File: src/rtl/morse_tx_param_if.sv
// Character handshake between the host character buffer and the Morse transmitter.
interface morse_tx_param_if #(
  parameter int CODE_W = 8,
  parameter int LEN_W  = 4
);
  logic              char_vald;
  logic [CODE_W-1:0] charcode_data;
  logic [LEN_W-1:0]  charlen_data;
  logic              char_next;

  modport master (output char_vald, charcode_data, charlen_data, input char_next);
  modport slave  (input char_vald, charcode_data, charlen_data, output char_next);
endinterface

File: src/rtl/morse_tx_param.sv
// Morse character transmitter: one character per handshake, LED timing in programmable units.
//   state | meaning
//   IDLE  | waiting for a character; char_next = tx_en
//   MARK  | LED on for a dot (1 unit) or dash (DASH_UNITS)
//   GAP   | LED off; symbol gap if symbols remain, else character gap
//   SPACE | LED off for WORD_GAP_UNITS (length-0 character)
module morse_tx_param #(
  parameter int CODE_W         = 8,
  parameter int LEN_W          = 4,
  parameter int UNIT_CYC       = 4,
  parameter int DASH_UNITS     = 3,
  parameter int SYM_GAP_UNITS  = 1,
  parameter int CHAR_GAP_UNITS = 3,
  parameter int WORD_GAP_UNITS = 7
) (
  input  logic                  clock,
  input  logic                  reset,
  input  logic                  tx_en,
  morse_tx_param_if.slave       chr,
  output logic                  led_drv,
  output logic                  char_done
);

  localparam int MAX_A     = (DASH_UNITS > SYM_GAP_UNITS) ? DASH_UNITS : SYM_GAP_UNITS;
  localparam int MAX_B     = (CHAR_GAP_UNITS > WORD_GAP_UNITS) ? CHAR_GAP_UNITS : WORD_GAP_UNITS;
  localparam int MAX_UNITS = (MAX_A > MAX_B) ? MAX_A : MAX_B;
  localparam int UCNT_W    = (MAX_UNITS > 1) ? $clog2(MAX_UNITS + 1) : 1;
  localparam int PRE_W     = (UNIT_CYC > 1) ? $clog2(UNIT_CYC) : 1;
  localparam int IDX_W     = (CODE_W > 1) ? $clog2(CODE_W) : 1;

  typedef enum logic [1:0] {IDLE, MARK, GAP, SPACE} state_t;

  state_t            state;
  logic [PRE_W-1:0]  pre;
  logic [UCNT_W-1:0] ucnt;
  logic [IDX_W-1:0]  idx;
  logic [CODE_W-1:0] code;
  logic [UCNT_W-1:0] units_tgt;
  logic [LEN_W-1:0]  len_c;
  logic              unit_last;

  assign chr.char_next = (state == IDLE) && tx_en;

  always_comb begin
    len_c = chr.charlen_data;
    if (chr.charlen_data > LEN_W'(CODE_W)) len_c = LEN_W'(CODE_W);
  end

  // Length of the current state in units; in GAP, idx still points at the symbol just sent.
  always_comb begin
    units_tgt = UCNT_W'(WORD_GAP_UNITS);
    case (state)
      MARK:    units_tgt = code[idx] ? UCNT_W'(DASH_UNITS) : UCNT_W'(1);
      GAP:     units_tgt = (idx != '0) ? UCNT_W'(SYM_GAP_UNITS) : UCNT_W'(CHAR_GAP_UNITS);
      default: units_tgt = UCNT_W'(WORD_GAP_UNITS);
    endcase
  end

  assign unit_last = (ucnt == units_tgt - 1'b1);

  always_ff @(posedge clock or negedge reset) begin
    if (!reset) begin
      state     <= IDLE;
      pre       <= '0;
      ucnt      <= '0;
      idx       <= '0;
      code      <= '0;
      led_drv   <= 1'b0;
      char_done <= 1'b0;
    end else begin
      char_done <= 1'b0;
      if (tx_en) begin
        case (state)
          IDLE: begin
            if (chr.char_vald) begin
              code <= chr.charcode_data;
              idx  <= IDX_W'(len_c - 1'b1);
              pre  <= '0;
              ucnt <= '0;
              if (len_c == '0) begin
                state   <= SPACE;
                led_drv <= 1'b0;
              end else begin
                state   <= MARK;
                led_drv <= 1'b1;
              end
            end
          end
          default: begin
            if (pre == PRE_W'(UNIT_CYC - 1)) begin
              pre <= '0;
              if (unit_last) begin
                ucnt <= '0;
                case (state)
                  MARK: begin
                    state   <= GAP;
                    led_drv <= 1'b0;
                  end
                  GAP: begin
                    if (idx != '0) begin
                      idx     <= idx - 1'b1;
                      state   <= MARK;
                      led_drv <= 1'b1;
                    end else begin
                      state     <= IDLE;
                      char_done <= 1'b1;
                    end
                  end
                  default: begin
                    state     <= IDLE;
                    char_done <= 1'b1;
                  end
                endcase
              end else begin
                ucnt <= ucnt + 1'b1;
              end
            end else begin
              pre <= pre + 1'b1;
            end
          end
        endcase
      end
    end
  end

endmodule

File: src/flat_wrapper.sv
// flat-port wrapper written by rule: the top's interface ports become plain ports
module morse_tx_param_flat 
#(
  parameter int CODE_W         = 8,
  parameter int LEN_W          = 4,
  parameter int UNIT_CYC       = 4,
  parameter int DASH_UNITS     = 3,
  parameter int SYM_GAP_UNITS  = 1,
  parameter int CHAR_GAP_UNITS = 3,
  parameter int WORD_GAP_UNITS = 7
)
  (clock, reset, tx_en, led_drv, char_done, chr_char_vald, chr_charcode_data, chr_charlen_data, chr_char_next);
  morse_tx_param_if #(.CODE_W(CODE_W), .LEN_W(LEN_W)) chr_i ();
  input  logic clock;
  input  logic reset;
  input  logic tx_en;
  output logic led_drv;
  output logic char_done;
  input wire logic [$bits(chr_i.char_vald)-1:0] chr_char_vald;
  input wire logic [$bits(chr_i.charcode_data)-1:0] chr_charcode_data;
  input wire logic [$bits(chr_i.charlen_data)-1:0] chr_charlen_data;
  output wire logic [$bits(chr_i.char_next)-1:0] chr_char_next;
  assign chr_i.char_vald = chr_char_vald;
  assign chr_i.charcode_data = chr_charcode_data;
  assign chr_i.charlen_data = chr_charlen_data;
  assign chr_char_next = chr_i.char_next;
  morse_tx_param #(.CODE_W(CODE_W), .LEN_W(LEN_W), .UNIT_CYC(UNIT_CYC), .DASH_UNITS(DASH_UNITS), .SYM_GAP_UNITS(SYM_GAP_UNITS), .CHAR_GAP_UNITS(CHAR_GAP_UNITS), .WORD_GAP_UNITS(WORD_GAP_UNITS)) u_core (.clock(clock), .reset(reset), .tx_en(tx_en), .chr(chr_i), .led_drv(led_drv), .char_done(char_done));
endmodule
File: config.mk
export PLATFORM = asap7
export DESIGN_NAME = morse_tx_param_flat
export DESIGN_NICKNAME = d
export VERILOG_FILES = /design/src/rtl/morse_tx_param_if.sv /design/src/rtl/morse_tx_param.sv /design/src/flat_wrapper.sv
export SDC_FILE = /design/constraint.sdc
export NUM_CORES = 1
export LEC_CHECK = 0
export ABC_AREA = 0
export BUFFER_PORTS_ARGS = -buffer_cell BUFx2_ASAP7_75t_R
export CORE_MARGIN = 1
export CORE_UTILIZATION = 50
export CORNER = TC
export DETAILED_ROUTE_END_ITERATION = 16
export GPL_ROUTABILITY_DRIVEN = 0
export PLACE_DENSITY_LB_ADDON = 0.08
export SLEW_MARGIN = 20
export SYNTH_ARGS = -nofsm -noshare
export SYNTH_HDL_FRONTEND = slang
export SYNTH_SLANG_ARGS = --single-unit
File: constraint.sdc
# times in ps, capacitances in fF
create_clock -name clock -period 470 [get_ports clock]
set_input_delay 23.5 -clock clock [delete_from_list [all_inputs] [get_ports clock]]
set_output_delay 23.5 -clock clock [all_outputs]
set_load 2 [all_outputs]
======== Word-level counts from Yosys, hierarchy flattened ========
Cells that the tools add are included.
storage, ports and cells
  output and inout bits ................... 3
  bits of input ports ..................... 16
  logic and storage cells ................. 74
  flip-flop bits (word level) ............. 20
cells by class
  equal/unequal tests ..................... 6
  reduce and logical (&&, ||, !) cells .... 15
  $lt $le $gt $ge ......................... 2
  $add $sub $neg .......................... 5
  muxes and demuxes ....................... 39
operator list
  cell                 number
  $mux 3               10
  $mux 2               10
  $mux 1               13
  $reduce_and 6->1     2
  $sub 3x1->3 const B  3
  $reduce_bool 2->1    4
  $pmux 3 s2           1
  $reduce_and 3->1     2
  $reduce_bool 3->1    2
  $eq 2x2->1 const B   2
  $gt 4x4->1 const B   1
  $logic_not 4->1      1
  $lt 3x4->1 const B   1
  $mux 4               1
  $pmux 1 s2           2
  $pmux 2 s2           1
  $reduce_and 4->1     1
  $add 3x1->3 const B  1
  $bmux 1 s3           1
  $eq 3x3->1           1
  $ne 3x1->1 const B   1
  $add 2x1->2 const B  1
  $eq 2x1->1 const B   1
  $logic_not 2->1      1
  3 further kinds      3

======== Logic depth before layout (Yosys ltp) ========
Gate-level depths: netlist of the first run.
  depth after elaboration ................. 10
  gate-level depth with buffers ........... 9
  depth with buffers taken out ............ 7

======== Worst setup path before layout of the first run ========
Ideal clock, no wire load.
  path kind ............................... register to register
  from .................................... register u_core.state[1]
  to ...................................... register u_core.led_drv
  setup time .............................. 20.6 ps
  path slack .............................. 158.6 ps
  arrival time ............................ 290.9 ps
  buffers on the path ..................... 2
  required time ........................... 449.4 ps
  period minus slack after synthesis ...... 311.4 ps
  cell stages (with the launch flop) ...... 10
  cell sequence ........................... DFFASRHQNx1 -> BUFx6f -> XOR2x1 -> XNOR2x1 -> AND4x1 -> AND3x1 -> OR4x2 -> BUFx6f -> OAI21x1 -> AO221x2
on the way
  word-level cells in the longest chain between the ends .. 6
  elaborated cells on any way between the ends .. 16
  those cells by class .................... add/sub (1); eq/ne (5); mux (5); reduce/logical (5)
ends and longest elaborated chain
  element                                   line                                        source
  from (decl)                               morse_tx_param.sv:33                        state_t state;
  from (signal assigned)                    morse_tx_param.sv:63                        state <= IDLE;
  from (signal assigned)                    morse_tx_param.sv:81                        state <= SPACE;
  from (signal assigned)                    morse_tx_param.sv:84                        state <= MARK;
  $eq 2x2->1 or $eq 2x1->1 (tied branches)  morse_tx_param.sv:52, morse_tx_param.sv:94
  $pmux 3 s2                                morse_tx_param.sv:52                        case (state)
  $sub 3x1->3                               morse_tx_param.sv:59                        assign unit_last = (ucnt == units_tgt - 1'b1);
  $eq 3x3->1                                morse_tx_param.sv:59
  $reduce_bool 2->1 (no source line)        -
  $reduce_and 6->1 (no source line)         -
  to (signal assigned)                      morse_tx_param.sv:68                        led_drv <= 1'b0;
  to (signal assigned)                      morse_tx_param.sv:82                        led_drv <= 1'b0;
  to (signal assigned)                      morse_tx_param.sv:85                        led_drv <= 1'b1;
  to (decl)                                 morse_tx_param.sv:20                        output logic led_drv,
Parallel ways exist; a longest one is shown, timed or not. The select of a mux whose other input is x is not followed.
A chain may end at the register's enable or synchronous reset.

======== Worst setup path in the final report of the first run ========
  from .................................... register u_core.state[0]
  to ...................................... register u_core.idx[0]
on the way
  word-level cells in the longest chain between the ends .. 6
  elaborated cells on any way between the ends .. 13
  those cells by class .................... add/sub (1); eq/ne (4); mux (2); reduce/logical (6)
ends and longest elaborated chain
  element                                   line                                        source
  $eq 2x2->1 or $eq 2x1->1 (tied branches)  morse_tx_param.sv:52, morse_tx_param.sv:94
  $pmux 3 s2                                morse_tx_param.sv:52
  $sub 3x1->3                               morse_tx_param.sv:59
  $eq 3x3->1                                morse_tx_param.sv:59
  $reduce_bool 2->1 (no source line)        -
  $reduce_and 6->1 (no source line)         -
  to (signal assigned)                      morse_tx_param.sv:77                        idx <= IDX_W'(len_c - 1'b1);
  to (signal assigned)                      morse_tx_param.sv:101                       idx <= idx - 1'b1;
  to (decl)                                 morse_tx_param.sv:36                        logic [IDX_W-1:0] idx;
Parallel ways exist; a longest one is shown, timed or not.

==> run summary, run 1 <==
The synthesized area per cell was 0.140 um^2; the per-cell routed wire length was 1.36 um. Most common cell after layout, fill and taps aside: BUFx2_ASAP7_75t_R. After synthesis, the netlist uses 30 different library cells.

The run finished with clean final reports. The area of the multi-input gates is 9.51 um^2. The run gives 0 as the final hold violation count. In the layout the commonest cells are 30 x BUFx2_ASAP7_75t_R, 20 x DFFASRHQNx1_ASAP7_75t_R, 20 x TIEHIx1_ASAP7_75t_R.

The tools report the worst min-delay path startpoint as chr_char_vald. Final net count: 192. The worst clock skew was 4.18 ps.

The critical path arrival came out at 416 ps. The reported leakage power was 0.0134 uW. The CTS buffer count was 3; the area of the core was 35.9 um^2. For this block, wires on M2 add up to 104 um. The tools report the reg-to-reg startpoint as u_core.state[0]. The transition time at the pin with the least slew margin was 103 ps. Endpoint type of the worst setup path: a register.

The run gives 206 as the cell count after placement. In this run the worst hold path is classified as in -> reg. After synthesis the netlist holds a flip-flop and latch count of 20.

The post-route non-filler standard cell count is 219. The run gives 301 uW as the power consumption. The tools report the register cell area after layout as 7.58 um^2.

The number of top-level design ports was 19. Before antenna repair, the detailed router went through 2 iterations. The endpoint identified for the worst register-to-register timing path is u_core.idx[0]. The tools report the required time of the critical path as 502 ps. For the max-slew violation total from the final report, the log shows 0. The die covers 65.3 um^2. The largest area contributor in the synthesized netlist is DFFASRHQNx1_ASAP7_75t_R. In this run the tightest slew margin relative to its limit is 67.8%. The worst path uses 81.6% of the clock period.

After global routing, the most crowded layer is M3. The first routing iteration left 26 violations. Counting the fill cells in the layout gives 203. After detailed routing, the number of vias per cell comes to 5.72. The number of global-route vias before repair was 1223. Derived from the worst setup path, the maximum achievable clock frequency is 2610 MHz. The type of origin of the critical path is a register. The first global-routing pass estimated 509 um of wire. Synthesis produced 132 cells.

The flop-to-flop setup slack was 87 ps; the starting density of the core was 51.5%. From left edge to right edge, the die measures 8.08 um. Buffers placed on the I/O ports in this run total 18. In this run the core area contains 22 standard-cell rows. Detailed routing placed a total of 22 um of wire on M4. For the number of nets with antenna violations after detailed routing, the log shows 0. The number of sinks driven by the clock tree is 20, and the buffer count from post-CTS setup fixing is 0. Setup repair after global routing left no endpoint under its margin. The minimum clock period is 383 ps, and the die extent in y is 8.08 um.

Counting along the longest clock path gives a buffer depth of 2. The ratio of cells with drive above 1 in the final layout works out to 30.3%. The number of warnings printed during yosys synthesis is 1. The tools report the max capacitance violation total as 0. The tree is rooted in a BUFx2_ASAP7_75t_R. In the global route stage, M3 resource usage came out at 12.8%.

TritonCTS built the clock tree. The area growth from synthesis to layout was 19.3%; the total global routing overflow was 0. Across the VDD grid, the largest voltage drop is 3.58 mV.

After synthesis, flip-flops and latches occupy 41.0% of the total area. Overall fraction of global-route tracks in use: 5.99%. The worst min-delay path endpoint is u_core.pre[1]. The power per cell area was 13600 nW/um^2; the sum of negative setup slack was 0 ps. Entering global routing, the biggest net connects 21 pins. The summed instance area of the synthesized netlist was 18.5 um^2; the fraction of M2 tracks used by global routing was 11.8%. Post-detailed-route DRC marker count: 0.

By area the synthesized netlist is led by DFFASRHQNx1_ASAP7_75t_R 41%, AO21x1_ASAP7_75t_R 7.1%, NOR2x1_ASAP7_75t_R 4.7%. Wire segments on M3 add up to 158 um in the final route. Detailed routing inserted a total of 1253 vias. The count of cells along the worst register-to-register path works out to 7.

Once detailed placement completed, the half-perimeter wirelength came to 233 um. The top cell type by area accounts for 41.0% of the synthesized area. The antenna diode count is 0, and the number of cells traversed by the worst hold path is 3. At the later pin of the worst-skew pair, clock insertion delay measures 48 ps. The kind of critical path is reg -> reg. Setup violations remaining at the end of the flow were counted as 0. For the maximum level of the CTS H-tree, the log shows 1. Post-CTS clock slew at the launch and capture registers of the worst setup and hold paths: 37 ps.

The routed design has 298 um of wire. Global routing consumed, on the M4 layer, 2.14% of the routing resources. Highest net fanout along the worst path: 12.
[stage by stage]
stage | utilization [%] | area, um^2 | hold slack, ps | worst slack, ps
final | 61.4 | 22.1 | 2.96 | 86.6
after global routing | 61.4 | 22.1 | 1.37 | 70.8
after CTS | 61.4 | 22.1 | 2.48 | 86.6
after detailed placement | 58.8 | 21.1 | 39.5 | 95.5
after global placement | 58.8 | 21.1 | 39.3 | 105
after floorplan | - | 19.3 | 2.34 | 159
[critical path, stage by stage (launching register included)]
cell and delay [ps]:
DFFASRHQNx1_ASAP7_75t_R 103, INVx1_ASAP7_75t_R 36, NAND2x1_ASAP7_75t_R 35, AOI221x1_ASAP7_75t_R 29, AND3x1_ASAP7_75t_R 23, OR4x2_ASAP7_75t_R 69
NAND2x1_ASAP7_75t_R 40, AO21x2_ASAP7_75t_R 30
[cells by family (layout without fill, tap and decap cells)]
logic type      count (synthesis)  after routing  share of synthesized area (%)
other cells                     1             20                          0.236
flops                          20             20                           41.0
compound gates                 38             38                           22.7
xor+xnor                        6              6                           5.36
buf+inv                        20             44                           7.41
simple gates                   47             47                           23.3
[where the power goes]
part | leakage, uW | switching (uW) | internal [uW]
Clock | 0.000281 | 16.5 | 7.53
Combinational | 0.00961 | 79.1 | 84.4
Sequential | 0.00348 | 29.5 | 83.7
[synth_stat cells]
library cell	n
OR5x1_ASAP7_75t_R	1
OR2x2_ASAP7_75t_R	1
AO221x2_ASAP7_75t_R	1
AND5x1_ASAP7_75t_R	1
AO21x1_ASAP7_75t_R	15
NAND2x1_ASAP7_75t_R	9
DFFASRHQNx1_ASAP7_75t_R	20
XNOR2x1_ASAP7_75t_R	1
AOI211x1_ASAP7_75t_R	2
AOI221x1_ASAP7_75t_R	1
XOR2x1_ASAP7_75t_R	1
AO22x1_ASAP7_75t_R	1
AOI21x1_ASAP7_75t_R	5
OA21x2_ASAP7_75t_R	4
NAND3x1_ASAP7_75t_R	1
OR4x2_ASAP7_75t_R	1
BUFx2_ASAP7_75t_R	3
AND4x1_ASAP7_75t_R	3
AND2x2_ASAP7_75t_R	7
AO221x1_ASAP7_75t_R	1
AND3x1_ASAP7_75t_R	9
AO21x2_ASAP7_75t_R	2
OR3x1_ASAP7_75t_R	4
TIEHIx1_ASAP7_75t_R	1
OAI21x1_ASAP7_75t_R	4
BUFx6f_ASAP7_75t_R	4
XNOR2x2_ASAP7_75t_R	4
NOR2x1_ASAP7_75t_R	10
OA211x2_ASAP7_75t_R	2
INVx1_ASAP7_75t_R	13
[state kept, by name, indices dropped and copies added (netlist names)]
| signal | flops |
|---|---|
| u_core.led_drv | 1 |
| u_core.char_done | 1 |
| u_core.pre | 2 |
| u_core.state | 2 |
| u_core.ucnt | 3 |
| u_core.idx | 3 |
| u_core.code | 8 |
[cell type report]
| type | instances | area share, % |
|---|---|---|
| multi-input cells | 91 | 43.1 |
| clock buffers | 3 | 0.991 |
| well taps | 44 | 5.81 |
| flip-flops and latches | 20 | 34.3 |
| tie cells | 20 | 3.96 |
| repair buffers | 27 | 8.92 |
| clock inverters | 1 | 0.330 |
| inverters | 13 | 2.58 |
[per-layer routing]
layer	part of all wire, %	vias up
M4	7.4	14
M3	53	55
M2	35	670
M7	0	-
M1	-	514
M6	0	0
M5	4.4	0
[worst max-delay path by stage]
| stage | startpoint | to | slack [ps] | cells past startpoint |
|---|---|---|---|---|
| floorplan | u_core.state[1] | u_core.led_drv | 159 | 9 |
| global placement | u_core.state[0] | u_core.idx[1] | 105 | 7 |
| detailed placement | u_core.state[0] | u_core.idx[1] | 96 | 7 |
| CTS | u_core.state[0] | u_core.idx[1] | 87 | 7 |
| global route | u_core.state[0] | u_core.idx[0] | 71 | 7 |
| finish | u_core.state[0] | u_core.idx[0] | 87 | 7 |
[repair_timing]
| action | 4_1_cts | 5_1_grt |
|---|---|---|
| hold endpoints to repair | 27 | 0 |
| resized for setup | 0 | 0 |
| hold buffers | 9 | 0 |
No activity file was read; power rests on OpenSTA's default activity.
==> inputs of run 2 (changes only) <==
- ABC_AREA: 0 -> 1
- clock period: 470 -> 375 ps (I/O delays scaled with it)
==> run 2 against run 1 <==
Cell area grew 9.9%. Maximum frequency grew 9.4%. Via count grew 9.4%. Largest cell class unchanged. Critical endpoint is now u_core.idx[1]. Synthesized cell count grew 9.8%. Setup slack lost 62 ps. Clock power grew 55%. Clock-buffer cell count grew 1. Combinational power grew 46%. Global-route usage grew 0.68 points. Power grew 37%. Clock skew grew 0.84 ps.
==> run summary, run 2 <==
The starting density of the core came out at 52.9%. The layer with the highest usage was M2. The register with the most flip-flops in the final layout is u_core.code.

In this design, the critical path's most frequently occurring cell is OAI21x1_ASAP7_75t_R. Data on the critical path is required at its endpoint by 405 ps. The CTS buffer count is 3, and the highest net fanout along the worst path is 10. Setup repair after global routing left no endpoint under its margin.

Family with the most delay on the worst path: compound AO/OA/AOI/OAI gates. On the worst path, the slowest cell contributes a delay of 102 ps. Once detail routing completed, the nets flagged for antenna violations numbered 0.

The worst setup path is launched from a register. The tools report the number of global-route vias before repair as 1275. The tools report the reg-to-reg startpoint as u_core.idx[0].

The critical path arrival was 381 ps. The post-CTS clock slew at the launch and capture registers of the worst setup and hold paths is 37 ps. From left edge to right edge, the die measures 8.22 um. The area growth from synthesis to layout is 25.4%, and the detailed-route wire length is 334 um.

By area the synthesized netlist is led by DFFASRHQNx1_ASAP7_75t_R 39%, NOR2x1_ASAP7_75t_R 8.1%, AOI21x1_ASAP7_75t_R 7.8%. The die covers 67.6 um^2. The clock network accounts for 9.0% of the total power. The critical path goes through INVx6 -> NOR2x1 -> OAI21x1 -> NAND2x2 -> INVx1 -> OAI21x1 -> NAND2x1 -> AOI21x1 -> OAI21x1 -> OAI21x1 -> NAND2x1. The worst setup path is of the reg -> reg kind. TritonCTS built the clock tree.

The worst clock skew was 5.02 ps. Counting the fill cells in the layout gives 202. For the number of sinks driven by the clock tree, the log shows 20.

The floorplan has 22 rows. Global routing consumed, on the M2 layer, 15.3% of the routing resources. Power per cell area: 17000 nW/um^2. At the end of the flow, the number of nets in the layout was 219.

In the final layout, the registers with the most flip-flops are u_core.code (8), u_core.idx (3), u_core.ucnt (3). For this design the total switching power over the nets is 196 uW. The leading cell type by number of instances after synthesis is DFFASRHQNx1_ASAP7_75t_R. The first global-routing pass estimated 572 um of wire.

The largest area contributor in the synthesized netlist was DFFASRHQNx1_ASAP7_75t_R. The clock passes through at most 2 buffers. Across the VDD grid, the largest voltage drop is 4.69 mV. STA classifies the critical path endpoint as a register. Detailed placement ended at an HPWL of 256 um. The total global routing overflow is 0, and the overall fraction of global-route tracks in use is 6.67%.

Along the worst hold path, the cell count comes to 3. The tools report the sequential cell area fraction in the yosys report as 39.2%. Max capacitance violation total: 0. The share of the cycle needed by the critical path after routing is 93.4%, and the post-synthesis sequential element count is 20. The number of vias per cell after detailed routing is 5.57, and the total of endpoints with negative setup slack in the final report is 0.

The worst register-to-register path has a setup slack of 25 ps. Clock latency on the worst-skew pair, taken at its later pin, is 48 ps. The synthesized area per cell came out at 0.133 um^2.

The final hold violation count is 0. By count the netlist is led by 20 x DFFASRHQNx1_ASAP7_75t_R, 18 x INVx1_ASAP7_75t_R, 18 x NOR2x1_ASAP7_75t_R. The tools report the total vias in the final route as 1371. For this run, the detailed router's first-pass iteration total came to 4. The switching power share of the total is 47.5%, and the die extent in y is 8.22 um.

The antenna diode count came out at 0. The area of the core is 36.6 um^2. In the routed design, unresolved DRC markers number 0. The run gives 1 as the maximum level of the CTS H-tree.

The flip-flop count of the largest register after layout was 8; the instance count of the mapped netlist was 145. The worst register-to-register path ends at u_core.idx[1]. Per-cell routed wire length: 1.36 um.

Together, buffers and inverters on the worst path number 2. The run gives 19 as the number of top-level design ports. The root buffer cell was BUFx2_ASAP7_75t_R.

The summed instance area of the synthesized netlist was 19.3 um^2; the internal power summed over all cells was 216 uW. In this run, the combinational gates consume 57.9% of the power. On the critical path, the stage with the largest delay is an instance of DFFASRHQNx1_ASAP7_75t_R.

The logs give 24 for the post-synthesis cell type count and 2850 MHz for the maximum achievable frequency. The sum of negative setup slack came out at 0 ps. The ratio of cells with drive above 1 in the final layout was 28.2%. Total placed instance area: 22.6 um^2.

The top-area cell type share of the netlist area is 39.2%, and the transition time at the pin with the least slew margin is 102 ps. The max-slew violation total from the final report was 0. The count of input and output buffers was 18.

The path with the worst hold slack has its endpoint at u_core.code[1]. Entering global routing, the biggest net connects 21 pins. Of all flip-flops after synthesis, the portion carrying an async set or reset was 100%. The tools report the number of warnings printed during yosys synthesis as 1.

Type of the worst min-delay path: in -> reg. The tools report the worst min-delay path startpoint as chr_charcode_data[1]. For this design the static power due to leakage is 0.0148 uW. Routing usage on M4: 2.46%. In this run the tightest slew margin relative to its limit is 68.1%. The area of all placed cells without fillers came out at 24.3 um^2. The run gives 12.9% as the M3 capacity usage during global routing. For the finished layout, the period the worst path requires is 350 ps.

The library cells used most frequently in the layout, excluding fill and tap cells, are 39 x BUFx2_ASAP7_75t_R, 20 x DFFASRHQNx1_ASAP7_75t_R, 20 x TIEHIx1_ASAP7_75t_R. The most common flop cell mapped by yosys is DFFASRHQNx1_ASAP7_75t_R. The flow ran to the end, and the final reports show no timing, DRC or antenna violations.

The tools report the sequential cell fraction of total power as 33.1%. The library cell used most frequently in the layout, excluding fill and tap cells, is BUFx2_ASAP7_75t_R. The tools report the initial DRC count as 20. The number of cells on the worst reg-to-reg path is 11.
run 2: layout make-up:
type | count | area (um^2) | area share, %
Tap cell | 44 | 1.28 | 5.29
Timing Repair Buffer | 36 | 2.62 | 10.8
Inverter | 22 | 1.08 | 4.45
Clock buffer | 4 | 0.394 | 1.62
Multi-Input combinational cell | 100 | 10.4 | 43.0
Sequential cell | 20 | 7.58 | 31.3
Tie cell | 20 | 0.875 | 3.61
run 2: per-stage QoR:
stage / total power, uW / utilization (%) / setup WS (ps) / std cells / hold WS (ps)
2_1_floorplan: 350 / - / 60.3 / 164 / -2.41
3_3_place_gp: 370 / 61.7 / 28.7 / 224 / 34.4
3_5_place_dp: 374 / 61.7 / 26.8 / 224 / 35.1
4_1_cts: 412 / 65.2 / 25.4 / 240 / 0.988
5_1_grt: 430 / 66.3 / 7.41 / 246 / 0.0413
6_report: 412 / 66.3 / 24.7 / 246 / 1.05
run 2: worst max-delay path by stage:
stage | start | end | cells after the start
6_report | u_core.idx[0] | u_core.idx[1] | 11
5_1_grt | u_core.idx[0] | u_core.idx[1] | 11
4_1_cts | u_core.idx[0] | u_core.idx[1] | 11
3_5_place_dp | u_core.idx[0] | u_core.idx[1] | 11
3_3_place_gp | u_core.idx[0] | u_core.idx[1] | 11
2_1_floorplan | u_core.state[1] | u_core.ucnt[0] | 9
run 2: cells by family after synthesis:
kind of cell    count (synthesis)  synth area share, %
other cells                     1                0.226
xor+xnor                        5                 4.14
compound gates                 37                 20.9
flops                          20                 39.2
simple gates                   58                 28.9
buf+inv                        24                 6.71
run 2: per-layer routing:
metal	wire length [um]	part of all wire (%)
M5	10	3.0
M7	0	0
M6	0	0
M2	134	40
M4	28	8.4
M3	160	48
run 2: timing repair:
action	CTS	global route
gates resized for setup	0	0
hold buffers	12	6
setup buffers	0	0
hold endpoints to repair	30	6
run 2: power groups by stage:
stage                     clock network, uW  registers, uW  logic [uW]
after CTS                              37.3            137         238
after global routing                   39.0            139         252
after floorplan                           0            130         220
final                                  37.2            136         238
after global placement                    0            138         232
after detailed placement                  0            139         235
run 2: worst register-to-register path, stage by stage (launching register included):
cell and delay, ps:
DFFASRHQNx1_ASAP7_75t_R 102, INVx6_ASAP7_75t_R 30, NOR2x1_ASAP7_75t_R 17, OAI21x1_ASAP7_75t_R 19
NAND2x2_ASAP7_75t_R 15, INVx1_ASAP7_75t_R 14, OAI21x1_ASAP7_75t_R 15, NAND2x1_ASAP7_75t_R 16
AOI21x1_ASAP7_75t_R 15, OAI21x1_ASAP7_75t_R 52, OAI21x1_ASAP7_75t_R 23, NAND2x1_ASAP7_75t_R 18
